[config.mk]
export PLATFORM = ihp-sg13g2
export DESIGN_NAME = instr_loader_flat
export DESIGN_NICKNAME = d
export VERILOG_FILES = /design/src/rtl/cpu_pkg.sv /design/src/rtl/instr_loader_if.sv /design/src/rtl/instr_pack.sv /design/src/rtl/instr_loader.sv /design/src/flat_wrapper.sv
export SDC_FILE = /design/constraint.sdc
export NUM_CORES = 1
export LEC_CHECK = 0
export ABC_CLOCK_PERIOD_IN_PS = 1500
export BUFFER_PORTS_ARGS = -buffer_cell sg13g2_buf_4
export CAP_MARGIN = 20
export CORE_MARGIN = 25
export CORE_UTILIZATION = 54
export CTS_CLUSTER_SIZE = 4
export DETAILED_ROUTE_END_ITERATION = 16
export GPL_TIMING_DRIVEN = 0
export PLACE_DENSITY_LB_ADDON = 0.3
export SYNTH_ARGS = -nofsm -noshare
export SYNTH_HDL_FRONTEND = slang
export SYNTH_SLANG_ARGS = --single-unit
export TNS_END_PERCENT = 30
[constraint.sdc]
create_clock -name clk -period 1.5 [get_ports clk]
set_clock_uncertainty 0.2 [all_clocks]
set_input_delay 0.075 -clock clk [delete_from_list [all_inputs] [get_ports clk]]
set_output_delay 0.075 -clock clk [all_outputs]
set_load 0.03 [all_outputs]
[src/rtl/cpu_pkg.sv]
// Shared CPU definitions: opcode encoding, machine-word width and the
// legality boundary used by both the control decoder and the program loader.
package cpu_pkg;

   localparam int unsigned MCODEBITS = 9;

   typedef enum logic [3:0] {
      OpLoad   = 4'b0000,
      OpStore  = 4'b0001,
      OpXor    = 4'b0010,
      OpBne    = 4'b0011,
      OpAdd    = 4'b0100,
      OpMov    = 4'b0101,
      OpLshift = 4'b0110,
      OpRshift = 4'b0111,
      OpLoadi  = 4'b1000,
      OpPari   = 4'b1001
   } opcode_e;

   localparam logic [3:0] OP_LAST_LEGAL = OpPari;

   typedef enum logic [1:0] {
      StIdle,
      StLoad,
      StFull,
      StDone
   } loader_state_e;

   function automatic logic op_legal(input logic [3:0] op);
      return op <= OP_LAST_LEGAL;
   endfunction

endpackage

[src/rtl/instr_loader_if.sv]
// Beat-in / write-out bundle between an instruction source and the loader.
interface instr_loader_if #(
   parameter int unsigned AW        = 10,
   parameter int unsigned MCODEBITS = 9
) ();

   logic                 start;
   logic                 in_valid;
   logic                 in_ready;
   logic [3:0]           in_op;
   logic [4:0]           in_operand;
   logic                 in_last;
   logic                 wr_en;
   logic [AW-1:0]        wr_addr;
   logic [MCODEBITS-1:0] wr_data;
   logic [AW:0]          count;
   logic                 done;
   logic                 full;
   logic                 err_illegal;

   modport master (
      output start, in_valid, in_op, in_operand, in_last,
      input  in_ready, wr_en, wr_addr, wr_data, count, done, full, err_illegal
   );

   modport slave (
      input  start, in_valid, in_op, in_operand, in_last,
      output in_ready, wr_en, wr_addr, wr_data, count, done, full, err_illegal
   );

endinterface

[src/rtl/instr_pack.sv]
// Packs opcode and operand into a machine word (inverse of the decoder's
// instr[8:5] split) and flags opcodes beyond the last legal one.
module instr_pack #(
   parameter int unsigned MCODEBITS = cpu_pkg::MCODEBITS
) (
   input  logic [3:0]           op,
   input  logic [4:0]           operand,
   output logic [MCODEBITS-1:0] word,
   output logic                 legal
);
   import cpu_pkg::*;

   always_comb begin
      word  = MCODEBITS'({op, operand});
      legal = op_legal(op);
   end

endmodule

[src/rtl/instr_loader.sv]
// Streams encoded instructions into instruction memory from address 0,
// stopping on the last beat or when the address space is exhausted.
module instr_loader #(
   parameter int unsigned AW        = 10,
   parameter int unsigned MCODEBITS = cpu_pkg::MCODEBITS
) (
   input logic          clk,
   input logic          rst_n,
   instr_loader_if.slave bus
);
   import cpu_pkg::*;

   localparam logic [AW-1:0] AddrMax  = '1;
   localparam logic [AW:0]   CountMax = {1'b1, {AW{1'b0}}};

   loader_state_e        state_q, state_d;
   logic [AW-1:0]        addr_q;
   logic [AW:0]          count_q;
   logic                 err_q;
   logic                 wr_en_q;
   logic [AW-1:0]        wr_addr_q;
   logic [MCODEBITS-1:0] wr_data_q;
   logic [MCODEBITS-1:0] word;
   logic                 legal;
   logic                 accept;

   instr_pack #(.MCODEBITS(MCODEBITS)) u_pack (
      .op      (bus.in_op),
      .operand (bus.in_operand),
      .word    (word),
      .legal   (legal)
   );

   // A start in LOAD restarts the load and drops the beat of that cycle.
   assign accept = (state_q == StLoad) && bus.in_valid && !bus.start;

   always_ff @(posedge clk or negedge rst_n) begin
      if (!rst_n) begin
         state_q <= StIdle;
      end else begin
         state_q <= state_d;
      end
   end

   always_comb begin
      state_d = state_q;
      unique case (state_q)
         StIdle, StFull, StDone: begin
            if (bus.start) state_d = StLoad;
         end
         StLoad: begin
            if (accept) begin
               if (bus.in_last) begin
                  state_d = StDone;
               end else if (legal && addr_q == AddrMax) begin
                  state_d = StFull;
               end
            end
         end
      endcase
   end

   always_comb begin
      bus.in_ready    = (state_q == StLoad);
      bus.done        = (state_q == StDone);
      bus.full        = (state_q == StFull);
      bus.wr_en       = wr_en_q;
      bus.wr_addr     = wr_addr_q;
      bus.wr_data     = wr_data_q;
      bus.count       = count_q;
      bus.err_illegal = err_q;
   end

   always_ff @(posedge clk or negedge rst_n) begin
      if (!rst_n) begin
         addr_q    <= '0;
         count_q   <= '0;
         err_q     <= 1'b0;
         wr_en_q   <= 1'b0;
         wr_addr_q <= '0;
         wr_data_q <= '0;
      end else begin
         wr_en_q <= accept && legal;
         if (bus.start) begin
            addr_q  <= '0;
            count_q <= '0;
            err_q   <= 1'b0;
         end else if (accept) begin
            if (legal) begin
               wr_addr_q <= addr_q;
               wr_data_q <= word;
               // Address holds at the top; the FSM leaves LOAD instead of wrapping.
               if (addr_q != AddrMax) addr_q <= addr_q + AW'(1);
               if (count_q != CountMax) count_q <= count_q + (AW+1)'(1);
            end else begin
               err_q <= 1'b1;
            end
         end
      end
   end

endmodule

[src/flat_wrapper.sv]
// flat-port wrapper written by rule: the top's interface ports become plain ports
module instr_loader_flat import cpu_pkg::*;
#(
   parameter int unsigned AW        = 10,
   parameter int unsigned MCODEBITS = cpu_pkg::MCODEBITS
)
  (clk, rst_n, bus_start, bus_in_valid, bus_in_op, bus_in_operand, bus_in_last, bus_in_ready, bus_wr_en, bus_wr_addr, bus_wr_data, bus_count, bus_done, bus_full, bus_err_illegal);
  instr_loader_if #(.AW(AW), .MCODEBITS(MCODEBITS)) bus_i ();
  input logic clk;
  input logic rst_n;
  input wire logic [$bits(bus_i.start)-1:0] bus_start;
  input wire logic [$bits(bus_i.in_valid)-1:0] bus_in_valid;
  input wire logic [$bits(bus_i.in_op)-1:0] bus_in_op;
  input wire logic [$bits(bus_i.in_operand)-1:0] bus_in_operand;
  input wire logic [$bits(bus_i.in_last)-1:0] bus_in_last;
  output wire logic [$bits(bus_i.in_ready)-1:0] bus_in_ready;
  output wire logic [$bits(bus_i.wr_en)-1:0] bus_wr_en;
  output wire logic [$bits(bus_i.wr_addr)-1:0] bus_wr_addr;
  output wire logic [$bits(bus_i.wr_data)-1:0] bus_wr_data;
  output wire logic [$bits(bus_i.count)-1:0] bus_count;
  output wire logic [$bits(bus_i.done)-1:0] bus_done;
  output wire logic [$bits(bus_i.full)-1:0] bus_full;
  output wire logic [$bits(bus_i.err_illegal)-1:0] bus_err_illegal;
  assign bus_i.start = bus_start;
  assign bus_i.in_valid = bus_in_valid;
  assign bus_i.in_op = bus_in_op;
  assign bus_i.in_operand = bus_in_operand;
  assign bus_i.in_last = bus_in_last;
  assign bus_in_ready = bus_i.in_ready;
  assign bus_wr_en = bus_i.wr_en;
  assign bus_wr_addr = bus_i.wr_addr;
  assign bus_wr_data = bus_i.wr_data;
  assign bus_count = bus_i.count;
  assign bus_done = bus_i.done;
  assign bus_full = bus_i.full;
  assign bus_err_illegal = bus_i.err_illegal;
  instr_loader #(.AW(AW), .MCODEBITS(MCODEBITS)) u_core (.clk(clk), .rst_n(rst_n), .bus(bus_i));
endmodule
; Word level (Yosys, flattened, before mapping)
; Cells that the tools add are included.
[totals]
register_bits = 44
latchBits = 0
ramBits = 0
romBits = 0
inputBits = 14
output_inout_bits = 35
wordCells = 53
n_memories = 0
[op_classes]
addsub = 2
multipliers = 0
div_mod_pow = 0
order_cmp = 1
eq_ne = 10
shift = 0
muxes = 16
bitwise = 1
reduce_logical = 16
[op_table]
columns = op, n
row1 = 11-bit two-way mux, 4
row2 = 10-bit two-way mux, 4
row3 = 3-bit AND reduction, 4
row4 = 11-bit by 1-bit adder with 11-bit output (second input constant), 1
row5 = 11-bit != test (second input constant), 1
row6 = 10-bit by 1-bit adder with 10-bit output (second input constant), 1
row7 = 10-bit == test (second input constant), 1
row8 = 10-bit != test (second input constant), 1
row9 = 2-bit two-way mux, 4
row10 = 2-bit nonzero test, 4
row11 = 2-bit == test (second input constant), 2
row12 = 4-bit <= comparator (second input constant), 1
row13 = 1-bit logical AND, 4
row14 = 2-bit != test (second input constant), 2
row15 = 2-bit one-hot mux with 2 select lines, 1
row16 = 1-bit two-way mux, 3
row17 = 3-bit by 2-bit != test with 1-bit output (second input constant), 1
row18 = 3-bit OR reduction, 1
row19 = 2-bit by 1-bit == test with 1-bit output (second input constant), 1
row20 = 2-bit zero test, 1
row21 = 2-bit by 1-bit != test with 1-bit output (second input constant), 1
row22 = 2-bit AND reduction, 1
row23 = 1-bit zero test, 1
row24 = 1-bit NOT, 1

; Logic depth before layout (Yosys ltp)
; Gate-level depths: netlist (run 1).
[logic_depth]
depth_word = 6
depth_mapped = 7
ltp_nobuf = 5

; By module
; Synthesis (run 1) repeated with hierarchy kept, for this count alone.
[unflattened]
cells_unflattened = 194
hier_area_um2 = 3728.6
[by_module_without_submodules]
columns = mod, n_inst, cells_each, area_per_inst_um2, seq_area_each_um2
row1 = instr_loader, 1, 184, 3654.2, 2155.5
row2 = instr_pack, 1, 10, 74.4, 0.0

; Least setup slack after synthesis (run 1)
; Ideal clock, no wire load.
[synth_path]
path_type = reg-to-reg
from = register u_core.count_q[2] (netlist: u_core.bus.count[2])
to = register u_core.count_q[10] (netlist: u_core.bus.count[10])
setup_ps = 122
t_arrival_ps = 958
required_ps = 1178
setup_slack_ps = 220
path_stages_with_launch = 5
path_buffers = 0
period_less_slack_ps = 1280
cell_sequence = dfrbpq_1 > and3_1 > nand4_1 > nor3_1 > mux2_1
[synth_between]
elab_chain_len = 5
elab_cells_between_ends = 8
cone_classes = 1 x add/sub / 1 x eq/ne / 4 x mux / 2 x reduce/logical
[synth_lines]
columns = element, line_no
row1 = start: declaration, instr_loader.sv:18  ; logic [AW:0] count_q;
row2 = start signal: assignment, instr_loader.sv:94  ; if (count_q != CountMax) count_q <= count_q + (AW+1)'(1);
row3 = 11-bit by 1-bit adder with 11-bit output, instr_loader.sv:94
row4 = 11-bit two-way mux, instr_loader.sv:94
row5 = 11-bit two-way mux, instr_loader.sv:89  ; if (legal) begin
row6 = 11-bit two-way mux, instr_loader.sv:88  ; end else if (accept) begin
row7 = 11-bit two-way mux, instr_loader.sv:84  ; if (bus.start) begin
; Several ways; a longest one is shown, not always the timed one. The select of a mux whose other input is x is not followed.
; A chain may end at the register's enable or synchronous reset.

; Worst setup path in the final report (run 1)
[layout_path]
from = register u_core.state_q[0]
to = register u_core.count_q[6] (netlist: u_core.bus.count[6])
[layout_between]
elab_chain_len = 5
[layout_lines]
columns = element, line_no
row1 = start: declaration, instr_loader.sv:16  ; loader_state_e state_q, state_d;
row2 = start signal: assignment, instr_loader.sv:39  ; state_q <= StIdle;
row3 = start signal: assignment, instr_loader.sv:41  ; state_q <= state_d;
row4 = 2-bit by 1-bit == test with 1-bit output, instr_loader.sv:35  ; assign accept = (state_q == StLoad) && bus.in_valid && !bus.start;
row5 = 1-bit logical AND (2 in series), instr_loader.sv:35
row6 = 2-bit nonzero test (no source line), --
row7 = 3-bit AND reduction (no source line), --
; No other way between the ends.

==> metrics.md, run 1 <==
| Metric | Value |
|---|---|
| Status | finished, final reports clean |
| Root Driver | buf_4 |
| Yosys Warn Count | 1 |
| H-Tree Depth | 3 |
| Worst Path Arrival | 1.33 ns |
| Kind of critical path | register to register |
| Number of buffers created by CTS | 9 |
| Synth cell types | 27 |
| Hold EP | u_core.bus.wr_addr[3]$_DFFE_PN0P_ |
| Max_slew headroom | 0.896 |
| Slowest stage delay, CP | 0.21 ns |
| Pre-antenna DRT Iters | 4 |
| GR Layer Usage Metal2 | 0.149 |
| Area Growth Syn to Fin | 32.3% |
| Via-per-instance ratio | 6.02 |
| Xor and xnor area share after synthesis | 0.00383 |
| Wire length per cell | 26.9 µm |
| Worst min-delay path category | register to register |
| Actual slew at the worst max-slew pin | 0.262 ns |
| Worst setup SP type | register |
| Final setup margin | 0.0763 ns |
| Diodes inserted | 0 |
| Rows | 21 |
| Reg-to-Reg End | u_core.bus.count[6]$_DFFE_PN0P_ |
| Share of cells above drive strength 1 | 0.231 |
| Top-count cell post-synth | dfrbpq_1 |
| Largest fanout on the critical path | 8 |
| DRC | 0 |
| R2R cell count | 7 |
| Die area | 17900 µm² |
| Post-Syn Area | 3790 µm² |
| Max Cap Viol | 0 |
| Mean Syn Cell Area | 19.4 µm² |
| Routing usage on Metal4 | 0.00104 |
| Max-fanout violation count | 0 |
| R2R Setup Slk | 0.08 ns |
| Clk buf depth | 2 |
| GPL Wtd Cong | 0.524 |
| Area leader, netlist | dfrbpq_1 |
| First-pass GRT wire length | 12100 µm |
| GR peak layer | Metal2 |
| PwrDens | 491 nW/µm² |
| Post-Route Setup TNS | 0 ns |
| Routed Antenna Nets | 0 |
| Final setup vio count | 0 |
| Post-DP HPWL | 5720 µm |
| Fin nets | 298 |
| Synth Net Count | 209 |
| CORE AREA | 6590 µm² |
| Worst slack at placement | -0.000810 ns |
| Minimum clock period | 1.42 ns |
| Area share of the largest cell type after synthesis | 0.568 |
| Setup Fix Bufs, Post-CTS | 0 |
| Min-Delay Startpoint | u_core.bus.wr_addr[3]$_DFFE_PN0P_ |
| Critical path cell sequence | and2_1 > nand4_1 > buf_4 > buf_16 > buf_1 > or4_1 > nand2_1 |
| Proportion of synthesized area in mux cells | 0.110 |
| RR Startpoint | u_core.state_q[0]$_DFFE_PN0P_ |
| Io pins | 49 |
| Fin. Hold Viols | 0 |
| Overall routing resource usage | 0.0610 |
| Max Fclk | 0.702 GHz |
| Vias in the first global route | 1824 |
| WP buf/inv | 3 |
| Initial antenna violation count | 0 |
| Input/output buffers | 48 |
| Clock sink total | 44 |
| Ys flop type | dfrbpq_1 |
| Simple logic cell fraction of the synthesized area | 0.193 |
| Die width | 134 µm |
| Fin cells | 286 |
| RSZ-0062 raised after global routing | no |
| Crit path max-delay family | simple AND/OR/NAND/NOR gates |
| CTS tree | done |
| Top cells by count, synth | dfrbpq_1 (44), mux2_1 (23), nand2_1 (15), nor2_1 (15), a21oi_1 (14) |
| Final WL | 7700 µm |
| Initial Util | 0.575 |
| CP required | 1.41 ns |
| Synth area leaders | dfrbpq_1 (57%), mux2_1 (11%), a21oi_1 (3.3%), o21ai_1 (3.1%), nand2_1 (2.9%) |
| Pleak | 140 nW |
| FF+latch count, synth | 44 |
| GR Layer Usage Metal3 | 0.0999 |
| Iter 0 DRT Violations | 137 |
| Sequential share of the synthesized area | 0.568 |
| Total power draw | 2.46 mW |
| Total gr overflow | 0 |
| CP Capture Type | register |
| Tap cells | 0 |
| Largest family of logic cells by synthesized area | simple AND/OR/NAND/NOR gates |
| Compound-gate portion of the synthesized area | 0.0713 |
| Slowest CP cell | dfrbpq_1 |
| Clock latency on the worst-skew pair | 0.23 ns |
| VDD IR-drop max | 3.29 mV |
| Largest net degree at the start of global routing | 9 |
| Final period util | 0.949 |
| Clock-pin transition on the worst setup and hold timing paths | 0.05 ns |
| Post-Synthesis Cells | 195 |
| Vias | 1721 |
| Hold Crit Depth | 2 |
| Max Slew Vio Count | 0 |
| Dpl cells | 256 |
| Die H | 134 µm |
## cell families after synthesis
kind of cell,count (synthesis)
AO/OA/AOI/OAI,29
XOR/XNOR,1
buffers and inverters,19
flip-flops,44
multiplexers,23
AND/OR/NAND/NOR,79
## sequential cells by signal, summed over array words and instances (netlist names)
name	flops
u_core.addr_q	10
u_core.bus.wr_data	9
u_core.bus.err_illegal	1
u_core.bus.wr_addr	10
u_core.bus.wr_en	1
u_core.bus.count	11
u_core.state_q	2
## layer usage
metal / vias to the layer above / wire length, µm / share of wire
Metal5: - / 0 / 0
Metal3: 55 / 3560 / 0.46
Metal4: 0 / 304 / 0.039
Metal2: 770 / 3830 / 0.50
Metal1: 896 / - / -
## report_power, final
group / internal (mW) / switching [mW] / total (mW)
clock network: 0.229 / 0.261 / 0.490
registers: 1.66 / 0.0250 / 1.68
logic: 0.149 / 0.143 / 0.292
## worst max path at each step
stage                                        end  cells past startpoint                       startpoint
3_3_place_gp    u_core.bus.count[10]$_DFFE_PN0P_                      6                     bus_in_op[2]
3_5_place_dp   u_core.bus.wr_data[1]$_DFFE_PN0P_                      8                     bus_in_op[2]
5_1_grt          u_core.bus.count[3]$_DFFE_PN0P_                      7    u_core.state_q[0]$_DFFE_PN0P_
2_1_floorplan   u_core.bus.count[10]$_DFFE_PN0P_                      4  u_core.bus.count[2]$_DFFE_PN0P_
6_report         u_core.bus.count[6]$_DFFE_PN0P_                      7    u_core.state_q[0]$_DFFE_PN0P_
4_1_cts        u_core.bus.wr_data[1]$_DFFE_PN0P_                      7    u_core.state_q[1]$_DFFE_PN0P_
## placed cells by master (no fill, tap or decap)
master / synthesis / layout
buf_2: 1 / 2
or2_1: 1 / 1
buf_1: 3 / 15
dlygate4sd3_1: 0 / 17
inv_4: 1 / 1
nand4_1: 5 / 5
dfrbpq_1: 44 / 44
buf_4: 3 / 60
nand2_1: 15 / 15
and4_1: 3 / 3
o21ai_1: 13 / 13
a21o_1: 2 / 2
and3_1: 3 / 3
nor2_1: 15 / 14
nor2b_1: 9 / 9
nand3_1: 5 / 5
inv_1: 9 / 13
and2_1: 5 / 5
xnor2_1: 1 / 1
or3_1: 4 / 4
nor4_1: 2 / 2
mux2_1: 23 / 23
buf_8: 1 / 1
a21oi_1: 14 / 14
nor2_2: 0 / 1
or4_1: 2 / 2
nor3_1: 9 / 9
nand3b_1: 1 / 1
buf_16: 1 / 1
## layout make-up
class / instances / area, µm²
Buffer: 9 / 143
Clock inverter: 4 / 21.8
Inverter: 10 / 59.9
Fill cell: 274 / 1570
Multi-Input combinational cell: 132 / 1440
Sequential cell: 44 / 2160
Clock buffer: 9 / 131
Timing Repair Buffer: 78 / 1070
## timing repair
item                                    4_1_cts  5_1_grt
endpoints found under the setup margin        0       16
hold buffers                                 17        0
endpoints found under the hold margin        16        0
resized for setup                             0        2
## worst min-delay path: stages, from the launching register on
cell and delay, ns:
dfrbpq_1 0.18, nand2_1 0.04, o21ai_1 0.04
## through the flow
stage	cell area, µm²	hold WS [ns]	util
finish	5020	0.0885	0.761
global route	5020	0.109	0.761
CTS	5010	0.0926	0.761
detailed placement	4580	0.0663	0.695
global placement	4490	0.0570	0.681
floorplan	3790	-0.0280	-
No activity file was read; power rests on OpenSTA's default activity.
==> inputs of run 2 (changes only) <==
--- a/config.mk
+++ b/config.mk
@@ -8,6 +8,7 @@
 export ABC_CLOCK_PERIOD_IN_PS = 1500
 export BUFFER_PORTS_ARGS = -buffer_cell sg13g2_buf_4
 export CAP_MARGIN = 20
+export CORE_ASPECT_RATIO = 1.25
 export CORE_MARGIN = 25
 export CORE_UTILIZATION = 54
 export CTS_CLUSTER_SIZE = 4
==> run 2 against run 1 <==
  * Sequential cell count is the same
  * Cell count stayed put
  * Register-to-register slack improved by 0.03 ns
  * Combinational power hardly changed
  * Power down 0.40%
  * First-iteration DRC count up 5.1%
  * Design area rose by 0.11%
  * Non-clock buffer count stayed put
  * Sequential power is essentially flat
  * Largest cell class unchanged
==> metrics.md, run 2 (synthesized netlist as in run 1, its figures left out) <==
| Metric | Value |
|---|---|
| Max FFs per register | 11 (unchanged) |
| Worst setup SP type | primary input |
| Initial Util | 0.562 (-0.0135) |
| Clock-pin transition on the worst setup and hold timing paths | 0.04 ns (about the same) |
| GR peak layer | Metal2 |
| Die H | 144 µm (+7.4%) |
| Final period util | 0.937 (-0.0117) |
| RR Startpoint | u_core.state_q[1]$_DFFE_PN0P_ |
| Clock sink total | 44 (unchanged) |
| Largest fanout on the critical path | 8 (unchanged) |
| GR Layer Usage Metal3 | 0.0877 (-0.0121) |
| Fin. Hold Viols | 0 (unchanged) |
| Vias | 1743 (+1.3%) |
| Worst Path Arrival | 1.32 ns (about the same) |
| CP endpoint | u_core.bus.err_illegal$_DFFE_PN0P_ |
| Kind of critical path | primary input to register |
| Clk buf depth | 2 (unchanged) |
| Final WL | 7810 µm (+1.5%) |
| CP required | 1.41 ns (about the same) |
| Max-fanout violation count | 0 (unchanged) |
| CP Capture Type | register |
| Worst min-delay path category | register to register |
| H-Tree Depth | 3 (unchanged) |
| Reg-to-Reg End | u_core.addr_q[2]$_DFFE_PN0P_ |
| Max Cap Viol | 0 (unchanged) |
| Final core area utilization | 0.744 (-0.0170) |
| Rows | 24 (+14%) |
| CORE AREA | 6750 µm² (+2.4%) |
| RSZ-0062 raised after global routing | no |
| First-pass GRT wire length | 12200 µm (+0.65%) |
| Sequential power share | 0.686 (+0.003) |
| Final instance area | 5020 µm² (+0.11%) |
| PwrDens | 488 nW/µm² (-0.51%) |
| Wire length per cell | 27.3 µm (+1.5%) |
| Root Driver | buf_4 |
| Via-per-instance ratio | 6.09 (+1.3%) |
| R2R Setup Slk | 0.11 ns (+0.03 ns) |
| Share of cells above drive strength 1 | 0.241 (+0.0105) |
| Routing usage on Metal4 | 0 (-0.00104) |
| Status | finished, final reports clean |
| CTS tree | done |
| Tap cells | 0 (unchanged) |
| Total gr overflow | 0 (unchanged) |
| Fillers | 292 (+6.6%) |
| Pleak | 146 nW (+4.7%) |
| VDD IR-drop max | 2.32 mV (-30%) |
| Most frequent cells in the layout | buf_4 (60), dfrbpq_1 (44), mux2_1 (23) |
| Minimum clock period | 1.41 ns (-0.0175 ns) |
| Initial antenna violation count | 0 (unchanged) |
| Actual slew at the worst max-slew pin | 0.253 ns (-0.00878 ns) |
| Io pins | 49 (unchanged) |
| Area Growth Syn to Fin | 32.5% |
| Pint | 2.04 mW (about the same) |
| Number of buffers created by CTS | 9 (unchanged) |
| Vias in the first global route | 1769 (-3.0%) |
| Die area | 18000 µm² (+0.29%) |
| Psw | 0.418 mW (-2.6%) |
| Input/output buffers | 48 (unchanged) |
| Max_slew headroom | 0.899 (+0.00350) |
| Diodes inserted | 0 (unchanged) |
| R2R cell count | 8 (+1) |
| Overall routing resource usage | 0.0631 (+0.00216) |
| Post-DP HPWL | 5870 µm (+2.7%) |
| Die width | 125 µm (-6.6%) |
| Net Sw Frac | 0.170 (-0.00393) |
| Max Fclk | 0.711 GHz (+1.2%) |
| Clock power frac | 0.194 (-0.005) |
| Iter 0 DRT Violations | 144 (+5.1%) |
| Leading cell type in the layout, fill and taps excluded | buf_4 |
| Fin nets | 298 (unchanged) |
| GR Layer Usage Metal2 | 0.177 (+0.0286) |
| Pre-antenna DRT Iters | 4 (unchanged) |
| Logic gate share of total power | 0.120 (about the same) |
| GPL Wtd Cong | 0.529 (+1.1%) |
| DRC | 0 (unchanged) |
| Routed Antenna Nets | 0 (unchanged) |
| Largest net degree at the start of global routing | 9 (unchanged) |
| Final setup vio count | 0 (unchanged) |
| DP Area | 4580 µm² (unchanged) |
| Max Slew Vio Count | 0 (unchanged) |
| Setup Fix Bufs, Post-CTS | 0 (unchanged) |
| Clock latency on the worst-skew pair | 0.23 ns (about the same) |
| CP startpoint | bus_start |
==> run 2: critical path, stage by stage <==
cell           delay, ns
buf_4               0.06
dlygate4sd3_1       0.38
buf_1               0.10
buf_2               0.13
inv_1               0.08
nand2_1             0.07
o21ai_1             0.04
dlygate4sd3_1       0.38
==> run 2: worst min path at each step <==
stage,cells past startpoint,from,slack (ns),to
floorplan,0,rst_n,-0.03,u_core.addr_q[0]$_DFFE_PN0P_
global placement,3,bus_in_op[3],0.06,u_core.bus.wr_data[8]$_DFFE_PN0P_
finish,2,u_core.bus.wr_data[8]$_DFFE_PN0P_,0.1,u_core.bus.wr_data[8]$_DFFE_PN0P_
global route,6,bus_start,0.11,u_core.addr_q[6]$_DFFE_PN0P_
detailed placement,2,bus_in_op[1],0.07,u_core.bus.wr_data[6]$_DFFE_PN0P_
CTS,2,u_core.bus.wr_addr[9]$_DFFE_PN0P_,0.1,u_core.bus.wr_addr[9]$_DFFE_PN0P_
==> run 2: repair_timing <==
item	CTS	global route
resized for setup	0	5
hold buffers	17	0
endpoints found under the hold margin	17	0
endpoints found under the setup margin	0	13
==> run 2: stage by stage <==
step	setup TNS (ns)	cells	hold slack (ns)	setup WS (ns)	power [mW]
6_report	0	286	0.0971	0.0938	2.45
2_1_floorplan	0	195	-0.0280	0.220	1.82
3_3_place_gp	0	243	0.0646	0.198	1.95
5_1_grt	0	286	0.110	0.0107	2.54
3_5_place_dp	-0.0635	256	0.0747	-0.0148	1.97
4_1_cts	0	286	0.0969	0.0247	2.47
==> run 2: final cells by class <==
class	count	area, µm²	share of cell area
sequential	44	2160	0.429
multi-input combinational	132	1440	0.286
timing repair buffer	78	1070	0.214
buffer	9	143	0.0285
clock buffer	9	131	0.0260
inverter	10	59.9	0.0119
clock inverter	4	21.8	0.00433
==> run 2: power by group through the flow <==
stage	Combinational, mW	Sequential [mW]	Clock (mW)
detailed placement	0.268	1.70	0
global placement	0.256	1.70	0
finish	0.295	1.68	0.475
CTS	0.297	1.68	0.491
floorplan	0.0696	1.75	0
global route	0.319	1.69	0.536
==> run 2: per-layer routing <==
layer,share of wire,wire (µm)
Metal2,0.55,4270
Metal3,0.42,3320
Metal4,0.026,203
Metal5,0.0024,19
==> inputs of run 3 (changes only) <==
--- a/config.mk
+++ b/config.mk
@@ -17,5 +17,6 @@
 export PLACE_DENSITY_LB_ADDON = 0.3
 export SYNTH_ARGS = -nofsm -noshare
 export SYNTH_HDL_FRONTEND = slang
+export SYNTH_HIERARCHICAL = 1
 export SYNTH_SLANG_ARGS = --single-unit
 export TNS_END_PERCENT = 30
==> run 3 against run 2 <==
  * First-iteration DRC count decreased by 38%
  * Register-to-register slack got worse by 0.03 ns
  * Largest power group unchanged
  * Via count decreased by 10%
  * Sequential power about the same
==> metrics.md, run 3 <==
| Metric | Value |
|---|---|
| R2R Setup Slk | 0.08 ns (-0.03 ns) |
| Largest fanout on the critical path | 7 (-1) |
| Area leader, netlist | dfrbpq_1 |
| Crit path max-delay family | simple AND/OR/NAND/NOR gates |
| Status | finished, final reports clean |
| Fin. Hold Viols | 0 (unchanged) |
| Worst setup SP type | register |
| Max FFs per register | 11 (unchanged) |
| CP Capture Type | register |
| RSZ-0062 raised after global routing | no |
| Top cells by count, synth | dfrbpq_1 (44), nor2_1 (23), mux2_1 (22), buf_1 (13), inv_1 (12) |
| H-Tree Depth | 3 (unchanged) |
| Hold EP | u_core/bus.count[0]$_DFFE_PN0P_ |
| Vias in the first global route | 1684 (-4.8%) |
| Synth cell types | 26 (-3.7%) |
| Diodes inserted | 0 (unchanged) |
| Psw | 0.428 mW (+2.5%) |
| Max_slew headroom | 0.864 (-0.0352) |
| VDD IR-drop max | 4.24 mV (+83%) |
| Sequential share of the synthesized area | 0.578 (+0.00968) |
| Clk buf depth | 2 (unchanged) |
| Post-Synthesis Cells | 194 (-0.51%) |
| Max Fclk | 0.704 GHz (-0.95%) |
| Post-Syn Area | 3730 µm² (-1.7%) |
| CTS tree | done |
| RR Startpoint | u_core/state_q[1]$_DFFE_PN0P_ |
| Max-fanout violation count | 0 (unchanged) |
| R2R cell count | 6 (-2) |
| Worst min-delay path category | primary input to register |
| Sequential power share | 0.685 (about the same) |
| Fillers | 296 (+1.4%) |
| Actual slew at the worst max-slew pin | 0.341 ns (+0.0882 ns) |
| Overall routing resource usage | 0.0584 (-0.00471) |
| Kind of critical path | register to register |
| Share of cells above drive strength 1 | 0.242 (+0.000619) |
| Leading cell type in the layout, fill and taps excluded | buf_4 |
| FF+latch count, synth | 44 (unchanged) |
| Clock power frac | 0.191 (-0.003) |
| Post-Route Setup TNS | 0 ns (unchanged) |
| Mean Syn Cell Area | 19.2 µm² (-1.2%) |
| Die H | 143 µm (-0.55%) |
| Slowest CP cell | dfrbpq_1 |
| Area share of the largest cell type after synthesis | 0.578 (+0.00968) |
| Critical path cell sequence | nand3b_1 > buf_2 > or3_1 > buf_2 > nor4_2 > mux2_1 |
| Top-count cell post-synth | dfrbpq_1 |
| CP required | 1.41 ns (about the same) |
| Pint | 2.05 mW (+0.76%) |
| Slowest stage delay, CP | 0.21 ns (-0.17 ns) |
| Total gr overflow | 0 (unchanged) |
| Tap cells | 0 (unchanged) |
| Die area | 17800 µm² (-1.0%) |
| Post-DP HPWL | 5390 µm (-8.1%) |
| Via-per-instance ratio | 5.66 (-7.1%) |
| WP buf/inv | 2 (-4) |
| Clock latency on the worst-skew pair | 0.22 ns (about the same) |
| Final WL | 7060 µm (-9.7%) |
| First-pass GRT wire length | 11400 µm (-6.9%) |
| Synth area leaders | dfrbpq_1 (58%), mux2_1 (11%), nor2_1 (4.5%), xnor2_1 (3.1%), buf_1 (2.5%) |
| Pleak | 146 nW (about the same) |
| CORE AREA | 6660 µm² (-1.3%) |
| Minimum clock period | 1.42 ns (+0.0135 ns) |
| Final core area utilization | 0.731 (-0.0137) |
| Initial Util | 0.560 (-0.00219) |
| Total power draw | 2.48 mW (+1.1%) |
| Clock sink total | 44 (unchanged) |
| Vias | 1568 (-10%) |
| DRC | 0 (unchanged) |
| Largest net degree at the start of global routing | 9 (unchanged) |
| Wire length per cell | 25.5 µm (-6.7%) |
| Die width | 124 µm (-0.50%) |
| Number of buffers created by CTS | 9 (unchanged) |
| Most frequent cell on the critical path | buf_2 |
| Worst Path Arrival | 1.33 ns (about the same) |
| Worst slack at placement | -0.128 ns (-0.114 ns) |
| Hold_ws | 0.0542 ns (-0.0429 ns) |
| Synth Net Count | 208 (-0.48%) |
| Rows | 24 (unchanged) |
| Io pins | 49 (unchanged) |
| Ys flop type | dfrbpq_1 |
| Reg-to-Reg End | u_core/addr_q[6]$_DFFE_PN0P_ |
| Final setup vio count | 0 (unchanged) |
| Logic gate share of total power | 0.124 (+0.004) |
| Min-Delay Startpoint | bus_in_valid |
| Max Slew Vio Count | 0 (unchanged) |
| Final period util | 0.946 (+0.00903) |
| Pre-antenna DRT Iters | 4 (unchanged) |
| Most frequent cells in the layout | buf_4 (51), dfrbpq_1 (43), buf_1 (23), nor2_1 (23), mux2_1 (22) |
| Net Sw Frac | 0.173 (+0.00237) |
| Max Cap Viol | 0 (unchanged) |
| Root Driver | buf_4 |
| Clock-pin transition on the worst setup and hold timing paths | 0.05 ns (about the same) |
| Routed Antenna Nets | 0 (unchanged) |
| Fin nets | 289 (-3.0%) |
| Yosys Warn Count | 5 (+4) |
| Iter 0 DRT Violations | 89 (-38%) |
| Initial antenna violation count | 0 (unchanged) |
| GPL Wtd Cong | 0.518 (-2.0%) |
| PwrDens | 509 nW/µm² (+4.3%) |
| Area Growth Syn to Fin | 30.6% |
| Hold Crit Depth | 5 (+3) |
| Final setup margin | 0.0803 ns (-0.0135 ns) |
| Input/output buffers | 41 (-15%) |
[run 3: worst max-delay path by stage]
stage	end	depth (start not counted)	slack [ns]	startpoint
final	u_core/addr_q[6]$_DFFE_PN0P_	6	0.08	u_core/state_q[1]$_DFFE_PN0P_
after global routing	u_core/addr_q[6]$_DFFE_PN0P_	6	0.01	u_core/state_q[1]$_DFFE_PN0P_
after CTS	u_core/bus.count[6]$_DFFE_PN0P_	7	-0.007	u_core/state_q[0]$_DFFE_PN0P_
after detailed placement	u_core/bus.wr_data[0]$_DFFE_PN0P_	6	-0.13	u_core/state_q[0]$_DFFE_PN0P_
after global placement	u_core/bus.wr_data[1]$_DFFE_PN0P_	5	0.05	u_core/state_q[0]$_DFFE_PN0P_
after floorplan	u_core/addr_q[6]$_DFFE_PN0P_	5	0.19	u_core/state_q[0]$_DFFE_PN0P_
[run 3: per-stage QoR]
stage                     area [µm²]  cells
after floorplan                 3730    194
after global placement          4320    235
after detailed placement        4430    249
after CTS                       4820    277
after global routing            4870    277
final                           4870    277
[run 3: cells by family after synthesis]
group / count (synthesis) / synth area share
buffers and inverters: 29 / 0.0540
AOI/OAI and AO/OA: 17 / 0.0433
xor gates and xnor gates: 8 / 0.0311
muxes: 22 / 0.107
DFF: 44 / 0.578
and+or+nand+nor: 74 / 0.186
[run 3: metal layers]
| layer | GRT usage | wire [µm] | vias up |
|---|---|---|---|
| Metal1 | - | - | 855 |
| Metal2 | 0.161 | 4120 | 688 |
| Metal3 | 0.0838 | 2860 | 25 |
| Metal4 | 0 | 81 | 0 |
| Metal5 | 0 | 0 | - |
[run 3: timing repair]
item | CTS | global route
resized for setup | 2 | 8
hold buffers | 14 | 0
hold endpoints to repair | 15 | 0
setup buffers | 1 | 0
setup endpoints to repair | 20 | 11
pin swaps | 1 | 1
[run 3: worst min-delay path, delay by kind of cell]
kind,cells,cell delay [ns]
simple gates,3,0.22
compound gates,1,0.07
buf+inv,1,0.06
[run 3: layout make-up]
cell class / instances / area (µm²) / share of cell area
clock buffers: 9 / 131 / 0.0268
multi-input cells: 121 / 1420 / 0.291
flip-flops and latches: 44 / 2160 / 0.443
repair buffers: 70 / 942 / 0.193
plain buffers: 17 / 136 / 0.0280
clock inverters: 4 / 21.8 / 0.00447
inverters: 12 / 65.3 / 0.0134
[run 3: power groups by stage]
stage / Clock (mW) / Sequential, mW / Combinational [mW]
finish: 0.474 / 1.70 / 0.307
global route: 0.538 / 1.70 / 0.330
CTS: 0.494 / 1.70 / 0.310
detailed placement: 0 / 1.72 / 0.285
global placement: 0 / 1.71 / 0.272
floorplan: 0 / 1.77 / 0.0807
